<file path="src/rtl/reg_file_sb.sv">
// Register file with write/ENTRY bypass and a pending-result scoreboard.
// Pending bits track registers waiting on a long-latency write-back; an operand read of one raises stall.
module reg_file_sb #(
  parameter int            DW        = 8,
  parameter int            AW        = 3,
  parameter int            ZERO_R0   = 0,
  parameter logic [DW-1:0] ENTRY_RST = '0
) (
  input  logic             clk,
  input  logic             rst_n,
  input  logic [AW-1:0]    rd_a,
  input  logic [AW-1:0]    rd_b,
  input  logic             mode,
  input  logic             lea,
  input  logic [DW-1:0]    imm,
  input  logic             wr_en,
  input  logic [AW-1:0]    wr_addr,
  input  logic [DW-1:0]    wr_data,
  input  logic             issue_en,
  input  logic [AW-1:0]    issue_addr,
  input  logic             entry_we,
  input  logic [DW-1:0]    entry_data,
  output logic [DW-1:0]    rdata_a,
  output logic [DW-1:0]    rdata_b,
  output logic             stall,
  output logic [2**AW-1:0] pend,
  output logic             issue_err
);

  localparam int N = 2**AW;
  localparam bit ZR = (ZERO_R0 != 0);

  logic [DW-1:0] regs_q [N];
  logic [DW-1:0] regs_d [N];
  logic [N-1:0]  pend_q, pend_d;
  logic [DW-1:0] entry_q, entry_d;
  logic          issue_err_q, issue_err_d;

  logic wr_ok, iss_ok, wr_act, entry_act;
  logic hit_a, hit_b, stall_a, stall_b;

  // Bypass paths are gated by rst_n so outputs show pure reset state while held in reset.
  assign wr_act    = wr_en && rst_n;
  assign entry_act = entry_we && rst_n;
  assign wr_ok     = wr_en && !(ZR && wr_addr == '0);
  assign iss_ok    = issue_en && !(ZR && issue_addr == '0);

  always_comb begin
    for (int i = 0; i < N; i++) regs_d[i] = regs_q[i];
    pend_d      = pend_q;
    entry_d     = entry_q;
    issue_err_d = issue_err_q;
    if (wr_ok) begin
      regs_d[wr_addr] = wr_data;
      pend_d[wr_addr] = 1'b0;
    end
    // Set after clear so a same-cycle issue to the written register wins.
    if (iss_ok) begin
      if (pend_q[issue_addr]) issue_err_d = 1'b1;
      pend_d[issue_addr] = 1'b1;
    end
    if (entry_we) entry_d = entry_data;
  end

  always_ff @(posedge clk or negedge rst_n) begin
    if (!rst_n) begin
      for (int i = 0; i < N; i++) regs_q[i] <= '0;
      pend_q      <= '0;
      entry_q     <= ENTRY_RST;
      issue_err_q <= 1'b0;
    end else begin
      for (int i = 0; i < N; i++) regs_q[i] <= regs_d[i];
      pend_q      <= pend_d;
      entry_q     <= entry_d;
      issue_err_q <= issue_err_d;
    end
  end

  assign hit_a = wr_act && (wr_addr == rd_a);
  assign hit_b = wr_act && (wr_addr == rd_b);

  always_comb begin
    if (ZR && rd_a == '0) rdata_a = '0;
    else if (hit_a)       rdata_a = wr_data;
    else                  rdata_a = regs_q[rd_a];

    if (mode)                  rdata_b = imm;
    else if (lea)              rdata_b = entry_act ? entry_data : entry_q;
    else if (ZR && rd_b == '0) rdata_b = '0;
    else if (hit_b)            rdata_b = wr_data;
    else                       rdata_b = regs_q[rd_b];
  end

  assign stall_a   = pend_q[rd_a] && !hit_a;
  assign stall_b   = pend_q[rd_b] && !hit_b && !mode && !lea;
  assign stall     = stall_a || stall_b;
  assign pend      = pend_q;
  assign issue_err = issue_err_q;

endmodule

</file>
<file path="config.mk">
export PLATFORM = asap7
export DESIGN_NAME = reg_file_sb
export DESIGN_NICKNAME = d
export VERILOG_FILES = /design/src/rtl/reg_file_sb.sv
export SDC_FILE = /design/constraint.sdc
export NUM_CORES = 1
export LEC_CHECK = 0
export BUFFER_PORTS_ARGS = -buffer_cell BUFx2_ASAP7_75t_R
export CAP_MARGIN = 20
export CORE_ASPECT_RATIO = 0.9
export CORE_UTILIZATION = 34
export CORNER = BC
export DETAILED_ROUTE_END_ITERATION = 6
export HOLD_SLACK_MARGIN = 8.0
export PLACE_DENSITY = 0.61
export SYNTH_ARGS = -nofsm -noshare
export SYNTH_HDL_FRONTEND = slang
export SYNTH_SLANG_ARGS = --single-unit
</file>
<file path="constraint.sdc">
# times in ps, capacitances in fF
create_clock -name clk -period 235 [get_ports clk]
set_input_delay 35.25 -clock clk [delete_from_list [all_inputs] [get_ports clk]]
set_output_delay 35.25 -clock clk [all_outputs]
set_load 10 [all_outputs]
</file>
**Word-level counts from Yosys, hierarchy flattened**

Index checks and enable logic that the tools add are counted.

- Bitwise logic cells: 6
- Div/mod/pow operators: 0
- Reduce and logical (&&, ||, !) cells: 17
- $mul: 0
- Multiplexer cells: 26
- Add/subtract/negate cells: 0
- Magnitude comparators: 10
- Shift-type cells: 0
- Eq/ne operators: 2

Operator list:

| operator | count |
|---|---|
| $mux W8 | 12 |
| $bwmux W64 | 1 |
| $bmux W8 S3 | 2 |
| $demux W8 S3 | 1 |
| $lt A3 B4 Y1 const B | 4 |
| $ge A4 B4 Y1 const B | 3 |
| $not A3 Y4 | 3 |
| $logic_and A1 B1 Y1 | 11 |
| $bmux W1 S3 | 3 |
| $and A8 B8 Y8 | 1 |
| $not A8 Y8 | 1 |
| $or A8 B8 Y8 | 1 |
| $demux W1 S3 | 2 |
| $eq A3 B3 Y1 | 2 |
| $ge A3 B1 Y1 const B | 2 |
| $mux W1 | 5 |
| $logic_not A1 Y1 | 4 |
| $lt A4 B1 Y1 const B | 1 |
| $reduce_and A2 Y1 | 1 |
| $logic_or A1 B1 Y1 | 1 |

- Memory bits (writable): 0
- Memories kept: 0
- Memory bits (read-only): 0
- Bits in latches: 0
- Register bits: 81

**Longest topological paths before layout**

Gate-level depths: netlist of the first run.

- Word-level depth: 9
- Mapped depth: 7
- Depth with buffers taken out: 5

**Worst setup path after synthesis of the first run**

No wires, ideal clock.

- Kind: reg2out
- From: register pend_q[5], in the netlist pend[5]
- To: output port stall
- Setup slack: 22.2 ps
- Path buffers: 0
- Arrival time: 177.5 ps
- Cell stages (with the launch flop): 5
- Path through: DFFASRHQNx1 > INVx1 > OA211x2 > OR3x1 > AO33x2

- Longest elaborated chain between the ends: 6

RTL lines:

| what | RTL line | source |
|---|---|---|
| start, declared | 35 | `logic [N-1:0] pend_q, pend_d;` |
| start signal, assigned | 73 | `pend_q <= pend_d;` |
| $bmux W1 S3 | 95 | `assign stall_b = pend_q[rd_b] && !hit_b && !mode && !lea;` |
| $mux W1 (implied by the code) | 95 |  |
| $logic_and A1 B1 Y1 (3 in a row) | 95 |  |
| $logic_or A1 B1 Y1 * | 96 | `assign stall = stall_a \|\| stall_b;` |
| end, declared | 25 | `output logic stall,` |

Every way passes the cells marked *; elsewhere a longest branch is shown, timed or not. The select of a mux whose other input is x is not followed.

**Worst setup path after layout of the first run**

- From: register regs_q[15] (netlist name)
- To: output port rdata_b[7]

- Longest elaborated chain between the ends: 6

RTL lines:

| what | RTL line | source |
|---|---|---|
| start, declared | 33 | `logic [DW-1:0] regs_q [N];` |
| $bmux W8 S3 | 91 | `else rdata_b = regs_q[rd_b];` |
| $mux W8 (implied by the code) (2 in a row) | 91 |  |
| $mux W8 | 90 | `else if (hit_b) rdata_b = wr_data;` |
| $mux W8 | 88 | `else if (lea) rdata_b = entry_act ? entry_data : entry_q;` |
| $mux W8 | 87 | `if (mode) rdata_b = imm;` |
| end, declared | 24 | `output logic [DW-1:0] rdata_b,` |

Every way passes these cells. The select of a mux whose other input is x is not followed.

==> results of run 1 <==
## worst paths after layout
check	from	endpoint	slack, ps	cells after the start
min reg2reg	issue_err	issue_err	47	2
max	regs_q[15]	rdata_b[7]	-15	6
min in group asynchronous	rst_n	regs_q[22]	18	2
max in group asynchronous	rst_n	regs_q[57]	182	2
min	entry_data[7]	entry_q[7]	10	3
max reg2reg	pend[3]	issue_err	77	6
## what timing repair did
item / CTS / global route
pin swaps: 36 / 11
gates resized for setup: 55 / 0
endpoints found under the hold margin: 12 / 1
hold buffers: 11 / 1
endpoints found under the setup margin: 17 / 17
setup buffers: 25 / 6
## synth_stat cells, types with 2 or more instances
cell type	instances	area [µm²]
AND2x2	43	3.76
AND3x1	18	1.57
AND4x1	13	1.33
AO21x1	105	9.19
AO22x1	4	0.525
AO32x1	5	0.583
AOI22x1	4	0.583
BUFx2	34	2.48
BUFx3	12	1.05
BUFx4f	2	0.233
BUFx6f	5	0.729
DFFASRHQNx1	81	30.7
INVx1	59	2.58
INVx2	4	0.233
NAND2x1	69	6.04
NOR2x1	50	4.37
OA211x2	59	6.88
OA21x2	14	1.43
OA22x2	4	0.583
OAI21x1	11	1.28
OR2x2	2	0.175
OR3x1	27	2.36
OR3x2	3	0.306
OR4x1	4	0.408
XOR2x2	6	0.962
## power by group
part | internal, mW | switching [mW] | leakage [nW]
Sequential | 0.565 | 0.0907 | 9.43
Clock | 0.185 | 0.173 | 1.48
Combinational | 0.386 | 0.373 | 42.4
Total | 1.14 | 0.637 | 53.3
## cell type report
type / count / area (µm²)
fillers: 1248 / 133
multi-input cells: 445 / 42.9
flip-flops and latches: 81 / 30.7
repair buffers: 151 / 13.9
tie cells: 81 / 3.54
well taps: 106 / 3.09
inverters: 63 / 2.86
clock buffers: 14 / 1.75
clock inverters: 1 / 0.0875
## per-layer routing
metal	GRT usage [%]	up-vias	part of all wire [%]
M5	2.52	0	3.6
M3	16.3	353	47
M4	1.50	76	7.7
M6	0	0	0
M1	-	2488	-
M2	21.4	3691	41
M7	0	-	0
## registers in the layout, summed over array words and instances, names as in the netlist
signal	count
issue_err	1
entry_q	8
regs_q	64
pend	8
## critical path: cells and delay by family, from the launching register on
kind	cells	cell delay [ps]
flip-flops	1	52
buffers and inverters	1	17
AND/OR/NAND/NOR	4	68
AO/OA/AOI/OAI	1	28
## cell families after synthesis
kind of cell | count (synthesis) | share of synthesized area, %
XOR/XNOR | 6 | 1.19
flip-flops | 81 | 37.9
AND/OR/NAND/NOR | 231 | 25.4
buffers and inverters | 116 | 9.02
other | 1 | 0.0540
AO/OA/AOI/OAI | 208 | 26.4
==> impl_metrics.py, run 1 <==
metrics = {
    "route": {
        "wl_per_cell_um": 2.27,
        "vias_per_cell": 7.01,
        "drc": 0,
        "vias": 6608,
        "drtIter0Drc": 203,
        "drtPass1Iterations": 4,
        "drt-total-wl_mm": 2.14,
        "wl_m2_um": 883,
        "postRouteAntennaNets": 0,
        "m3RoutedLength_mm": 1.01,
        "m4_wirelength_um": 165,
    },
    "placement": {
        "io_buffers": 68,
        "place_inst": 884,
        "dpl-instance-area_um2": 92.1,
        "dpl_worst_slack_ps": -5.27,
        "gp_congestion": 0.572,
        "place_hpwl_mm": 1.61,
    },
    "timing": {
        "fin_hold_ws_ps": 9.94,
        "layout_min_cycle_time_ps": 250,
        "slew_headroom_pct": 64.4,
        "rsz0062_at_grt": "true",
        "hold_viol_final": 0,
        "fin_skew_ps": 2.85,
        "final_max_slew_viol_count": 0,
        "setup_viol": 16,
        "setup_ws_ps": -15.2,
        "fin_crit_sh_pct": 106,
        "timing.fmax_ghz": 4.00,
        "fin_tns_setup_ps": -148,
        "worstMarginPinSlew_ps": 114,
    },
    "floorplanning": {
        "core_um2": 232,
        "rows": 53,
        "fp.dieH_um": 16.6,
        "initial_core_util_pct": 34.9,
        "fp.dieArea_um2": 304,
        "io-pin-count": 69,
        "dieWidth_um": 18.3,
    },
    "logic_synthesis": {
        "ys_seq_area_share_pct": 37.9,
        "synth_cell_types": 30,
        "ys_ff_latch": 81,
        "syn_inst": 643,
        "synth_top_flop_cell": "DFFASRHQNx1",
        "syn_area_um2": 80.9,
        "async_flop_share_pct": 100,
        "avgSynthCellArea_um2": 0.126,
        "yosysWarnings": 1,
    },
    "layout": {
        "finalNonFillerCells": 942,
        "fin_area_um2": 98.8,
        "syn_to_final_growth_pct": 22.1,
        "utilization_pct": 42.6,
        "fin_nets": 875,
        "layout_common_cells": "AO21x1, DFFASRHQNx1, TIEHIx1",
        "diodes": 0,
        "drive_above_1_share_pct": 36.7,
        "layout_commonest_cell": "AO21x1",
    },
    "cts": {
        "cts_root_buffer": "BUFx4",
        "insertion_delay_ps": 48,
        "cts.htree.levels": 3,
        "cts_buffers": 9,
        "clock_path_buffers": 2,
        "path_clk_slew_ps": 19,
        "clock-sinks": 81,
        "cts_tree": "done",
    },
    "global_routing": {
        "grt_pass1_wl_mm": 3.25,
        "grt_pass1_vias": 5825,
        "grt_max_degree": 42,
        "track_usage_pct": 8.51,
        "grt_overflow": 0,
    },
    "pwr": {
        "power.leakage_nw": 53.3,
        "totalPowerFinal_mw": 1.77,
        "ir_worst_vdd_uv": 4270,
        "powerDensity_nw_per_um2": 18000,
    },
    "worst_setup_path": {
        "cp.arrival_ps": 215,
        "cp-end-kind": "output pin",
        "max_stage_delay_ps": 52,
        "path_cells": "NAND2x1, OA211x2, OR3x1, AND3x1, OR3x2, BUFx6f",
        "worstPathRequired_ps": 200,
        "start_kind": "register",
        "critical_path_class": "register to output pin",
        "crit_fanout": 3,
        "slowest_stage": "DFFASRHQNx1",
    },
    "status": {
        "violations": "setup timing",
        "status": "complete, but fails checks",
    },
    "worst_hold_path": {
        "hold_class": "input pin to register",
    },
    "job": {
        "maxCapViolCount": 0,
    },
}
Power figures use the tool's default switching activity.
==> run 2, diff against run 1 <==
--- a/config.mk
+++ b/config.mk
@@ -10,9 +10,10 @@
 export CORE_ASPECT_RATIO = 0.9
 export CORE_UTILIZATION = 34
 export CORNER = BC
+export CTS_CLUSTER_DIAMETER = 50
 export DETAILED_ROUTE_END_ITERATION = 6
 export HOLD_SLACK_MARGIN = 8.0
-export PLACE_DENSITY = 0.61
+export PLACE_DENSITY = 0.63
 export SYNTH_ARGS = -nofsm -noshare
 export SYNTH_HDL_FRONTEND = slang
 export SYNTH_SLANG_ARGS = --single-unit
==> constraint.sdc (replaced) <==
# times in ps, capacitances in fF
create_clock -name clk -period 210 [get_ports clk]
set_input_delay 31.5 -clock clk [delete_from_list [all_inputs] [get_ports clk]]
set_output_delay 31.5 -clock clk [all_outputs]
set_load 10 [all_outputs]
==> impl_metrics.py, run 2 (synthesis results as in run 1) <==
metrics = {
    "placement": {
        "place_hpwl_mm": 1.60,
        "place_inst": 898,
        "gp_congestion": 0.585,
        "io_buffers": 68,
        "dpl-instance-area_um2": 93.3,
        "dpl_worst_slack_ps": -21.8,
    },
    "timing": {
        "worstMarginPinSlew_ps": 138,
        "rsz0062_at_grt": "true",
        "fin_crit_sh_pct": 118,
        "setup_ws_ps": -36.8,
        "final_max_slew_viol_count": 0,
        "setup_viol": 17,
        "layout_min_cycle_time_ps": 247,
        "fin_skew_ps": 2.16,
        "slew_headroom_pct": 56.8,
        "timing.fmax_ghz": 4.05,
        "hold_viol_final": 0,
    },
    "layout": {
        "finalNonFillerCells": 978,
        "layout_commonest_cell": "AO21x1",
        "largest_register_ffs": 64,
        "utilization_pct": 43.7,
        "syn_to_final_growth_pct": 25.2,
        "fin_nets": 910,
        "drive_above_1_share_pct": 39.4,
        "diodes": 0,
        "largest-register": "regs_q",
        "layout_common_cells": "AO21x1, DFFASRHQNx1, TIEHIx1, BUFx2, BUFx3",
        "fin_area_um2": 101,
    },
    "cts": {
        "insertion_delay_ps": 49,
        "cts_buffers": 9,
        "cts_root_buffer": "BUFx4",
        "path_clk_slew_ps": 20,
        "clock_path_buffers": 2,
        "cts_tree": "done",
        "cts.htree.levels": 3,
        "clock-sinks": 81,
    },
    "pwr": {
        "power.leakage_nw": 55.1,
        "ir_worst_vdd_uv": 7390,
        "powerDensity_nw_per_um2": 19600,
    },
    "global_routing": {
        "grt_pass1_wl_mm": 3.31,
        "grt.m2_usage_pct": 20.7,
        "grt_overflow": 0,
        "grt_pass1_vias": 6036,
        "use_m3_pct": 17.3,
        "busiest_layer": "M2",
        "grt_max_degree": 52,
        "track_usage_pct": 8.65,
        "m4_usage_pct": 2.21,
    },
    "worst_setup_path": {
        "start_kind": "register",
        "crit_fanout": 3,
        "cp.arrival_ps": 215,
        "rrSetupSlack_ps": 54,
        "critical_path_class": "register to output pin",
        "cp-end-kind": "output pin",
        "worstPathRequired_ps": 179,
    },
    "route": {
        "drtPass1Iterations": 4,
        "drtIter0Drc": 156,
        "drt-total-wl_mm": 2.21,
        "vias": 6928,
        "vias_per_cell": 7.08,
        "postRouteAntennaNets": 0,
        "wl_per_cell_um": 2.26,
        "drc": 0,
    },
    "floorplanning": {
        "initial_core_util_pct": 34.9,
        "core_um2": 232,
        "dieWidth_um": 18.3,
        "fp.dieArea_um2": 304,
        "fp.dieH_um": 16.6,
        "rows": 53,
        "io-pin-count": 69,
    },
    "status": {
        "violations": "setup timing",
        "status": "complete, but fails checks",
    },
    "worst_hold_path": {
        "hold_class": "input pin to register",
    },
    "job": {
        "maxCapViolCount": 0,
    },
}
-- run 2: report_power, final --
part / leakage, nW / internal [mW] / switching (mW)
logic: 44.4 / 0.453 / 0.428
registers: 9.43 / 0.632 / 0.103
clock network: 1.26 / 0.151 / 0.222
total: 55.1 / 1.24 / 0.753
-- run 2: layout make-up --
cell class	count	area [µm²]
fill	1220	130
multi-input combinational	445	42.9
sequential	81	30.7
timing repair buffer	186	16.6
tie	81	3.54
tap	106	3.09
inverter	63	2.86
clock buffer	10	1.15
clock inverter	6	0.481
-- run 2: per-layer routing --
layer	wire [µm]	share of wire [%]
M2	848	38
M3	1080	49
M4	224	10
M5	64	2.9
M6	0	0
M7	0	0
-- run 2: through the flow --
stage,power (mW),TNS [ps],hold slack [ps]
after floorplan,1.35,0,14.6
after global placement,1.50,-307,36.7
after detailed placement,1.50,-328,36.4
after CTS,1.97,-558,8.33
after global routing,2.04,-632,8.86
final,1.99,-535,10.5
-- run 2: final timing paths --
kind,from,to,cells after the start
setup / recovery,regs_q[33],rdata_b[1],6
hold / removal,wr_data[6],regs_q[6],2
setup reg to reg,pend[3],issue_err,6
hold reg to reg,issue_err,issue_err,2
max in group asynchronous,rst_n,regs_q[45],2
min in group asynchronous,rst_n,pend[7],2
-- run 2: worst max-delay path: stages, from the launching register on --
cell         delay [ps]
DFFASRHQNx1          52
NAND2x1               8
OA211x2              26
OR3x1                23
AND3x1               14
OR3x2                24
BUFx6f               16
-- run 2: timing repair --
item | in CTS | in global routing
endpoints found under the hold margin | 34 | 2
setup buffers | 25 | 9
pin swaps | 45 | 14
hold buffers | 28 | 2
setup endpoints to repair | 17 | 17
resized for setup | 56 | 0
==> run 3, diff against run 2 <==
--- a/config.mk
+++ b/config.mk
@@ -8,6 +8,7 @@
 export BUFFER_PORTS_ARGS = -buffer_cell BUFx2_ASAP7_75t_R
 export CAP_MARGIN = 20
 export CORE_ASPECT_RATIO = 0.9
+export CORE_MARGIN = 2
 export CORE_UTILIZATION = 34
 export CORNER = BC
 export CTS_CLUSTER_DIAMETER = 50
==> impl_metrics.py, run 3 (synthesis results as in run 1) <==
metrics = {
    "status": {
        "status": "complete, but fails checks",
        "violations": "setup timing",
    },
    "layout": {
        "syn_to_final_growth_pct": 25.8,
        "fillerInstances": 1267,
        "largest-register": "regs_q",
        "diodes": 0,
        "fin_area_um2": 102,
        "layout_common_cells": "AO21x1, BUFx3, DFFASRHQNx1, TIEHIx1, BUFx2",
        "largest_register_ffs": 64,
        "layout_commonest_cell": "AO21x1",
        "drive_above_1_share_pct": 39.8,
        "fin_nets": 914,
    },
    "worst_setup_path": {
        "rr_endpoint": "issue_err",
        "crit_start": "regs_q[33]",
        "reg2reg_depth": 7,
        "cp-end-kind": "output pin",
        "crit_fanout": 2,
        "start_kind": "register",
        "rrSetupSlack_ps": 53,
        "worstPathRequired_ps": 179,
        "r2r_start": "pend[1]",
        "cp.arrival_ps": 215,
        "critical_path_class": "register to output pin",
    },
    "timing": {
        "setup_viol": 17,
        "setup_ws_ps": -36.5,
        "fin_skew_ps": 1.95,
        "fin_crit_sh_pct": 117,
        "hold_viol_final": 0,
        "timing.fmax_ghz": 4.06,
        "final_max_slew_viol_count": 0,
        "fin_tns_setup_ps": -545,
        "rsz0062_at_grt": "true",
        "worstMarginPinSlew_ps": 141,
        "slew_headroom_pct": 55.8,
        "layout_min_cycle_time_ps": 247,
    },
    "pwr": {
        "power.leakage_nw": 55.6,
        "powerDensity_nw_per_um2": 19500,
        "ir_worst_vdd_uv": 5990,
    },
    "placement": {
        "place_hpwl_mm": 1.69,
        "dpl_worst_slack_ps": -24.1,
        "io_buffers": 68,
        "gp_congestion": 0.558,
        "dpl-instance-area_um2": 94.2,
    },
    "route": {
        "drtIter0Drc": 159,
        "vias_per_cell": 7.05,
        "postRouteAntennaNets": 0,
        "drt-total-wl_mm": 2.28,
        "wl_per_cell_um": 2.33,
        "vias": 6914,
        "drc": 0,
        "drtPass1Iterations": 4,
    },
    "global_routing": {
        "grt_max_degree": 52,
        "track_usage_pct": 7.25,
        "grt_overflow": 0,
        "grt_pass1_vias": 6029,
        "grt_pass1_wl_mm": 3.42,
    },
    "job": {
        "maxCapViolCount": 0,
    },
    "cts": {
        "clock-sinks": 81,
        "cts.htree.levels": 3,
        "cts_tree": "done",
        "path_clk_slew_ps": 21,
        "cts_root_buffer": "BUFx4",
        "insertion_delay_ps": 49,
        "cts_buffers": 9,
        "clock_path_buffers": 2,
    },
    "floorplanning": {
        "fp.dieH_um": 18.6,
        "core_um2": 232,
        "dieWidth_um": 20.3,
        "initial_core_util_pct": 34.9,
        "fp.dieArea_um2": 378,
        "rows": 53,
        "io-pin-count": 69,
    },
    "worst_hold_path": {
        "hold_class": "input pin to asynchronous set/reset pin",
    },
}
## run 3: cell types whose count changed in the layout (fill, tap and decap cells not counted), sizes merged
cell	previous run	this run
INV	69	67
BUF	196	201
## run 3: critical path, stage by stage (launching register included)
cell and delay, ps:
DFFASRHQNx1 50, BUFx6f 17, NAND2x2 5, OA211x2 24, OR3x1 21, AND3x1 12, AO21x1 18, BUFx6f 17
## run 3: final cells by class
class / count / area, µm² / area share (%)
inverters: 63 / 2.89 / 2.84
repair buffers: 190 / 17.1 / 16.8
flip-flops and latches: 81 / 30.7 / 30.2
well taps: 106 / 3.09 / 3.04
clock inverters: 4 / 0.335 / 0.329
clock buffers: 11 / 1.22 / 1.20
multi-input cells: 445 / 43.0 / 42.2
tie cells: 81 / 3.54 / 3.48
## run 3: what timing repair did
action,4_1_cts,5_1_grt
endpoints found under the setup margin,17,17
hold buffers,26,0
pin swaps,40,19
endpoints found under the hold margin,36,0
setup buffers,23,9
resized for setup,55,2
## run 3: layer usage
layer / up-vias / wire length (µm) / share of wire (%) / GRT usage [%]
M7: - / 0 / 0 / 0
M6: 0 / 0 / 0 / 0
M5: 0 / 99 / 4.3 / 2.20
M4: 71 / 218 / 9.6 / 1.94
M3: 446 / 1120 / 49 / 14.8
M2: 3831 / 840 / 37 / 16.3
M1: 2566 / - / - / -
## run 3: worst max-delay path by stage
stage,slack (ps),cells after the start,endpoint
2_1_floorplan,1,4,stall
3_3_place_gp,-22,8,stall
3_5_place_dp,-24,8,stall
4_1_cts,-39,6,rdata_b[1]
5_1_grt,-45,7,rdata_a[5]
6_report,-37,7,rdata_a[1]
## run 3: stage by stage
step | power, mW | util [%] | hold slack, ps | instances
floorplan | 1.35 | - | 14.6 | 723
global placement | 1.51 | 40.6 | 40.7 | 908
detailed placement | 1.51 | 40.6 | 41.6 | 908
CTS | 1.97 | 43.5 | 8.35 | 972
global route | 2.04 | 43.9 | 8.13 | 981
finish | 1.98 | 43.9 | 8.83 | 981
## run 3: report_power, final
group	total (mW)	internal (mW)	switching, mW
clock	0.365	0.152	0.213
sequential	0.729	0.632	0.0975
combinational	0.888	0.456	0.432
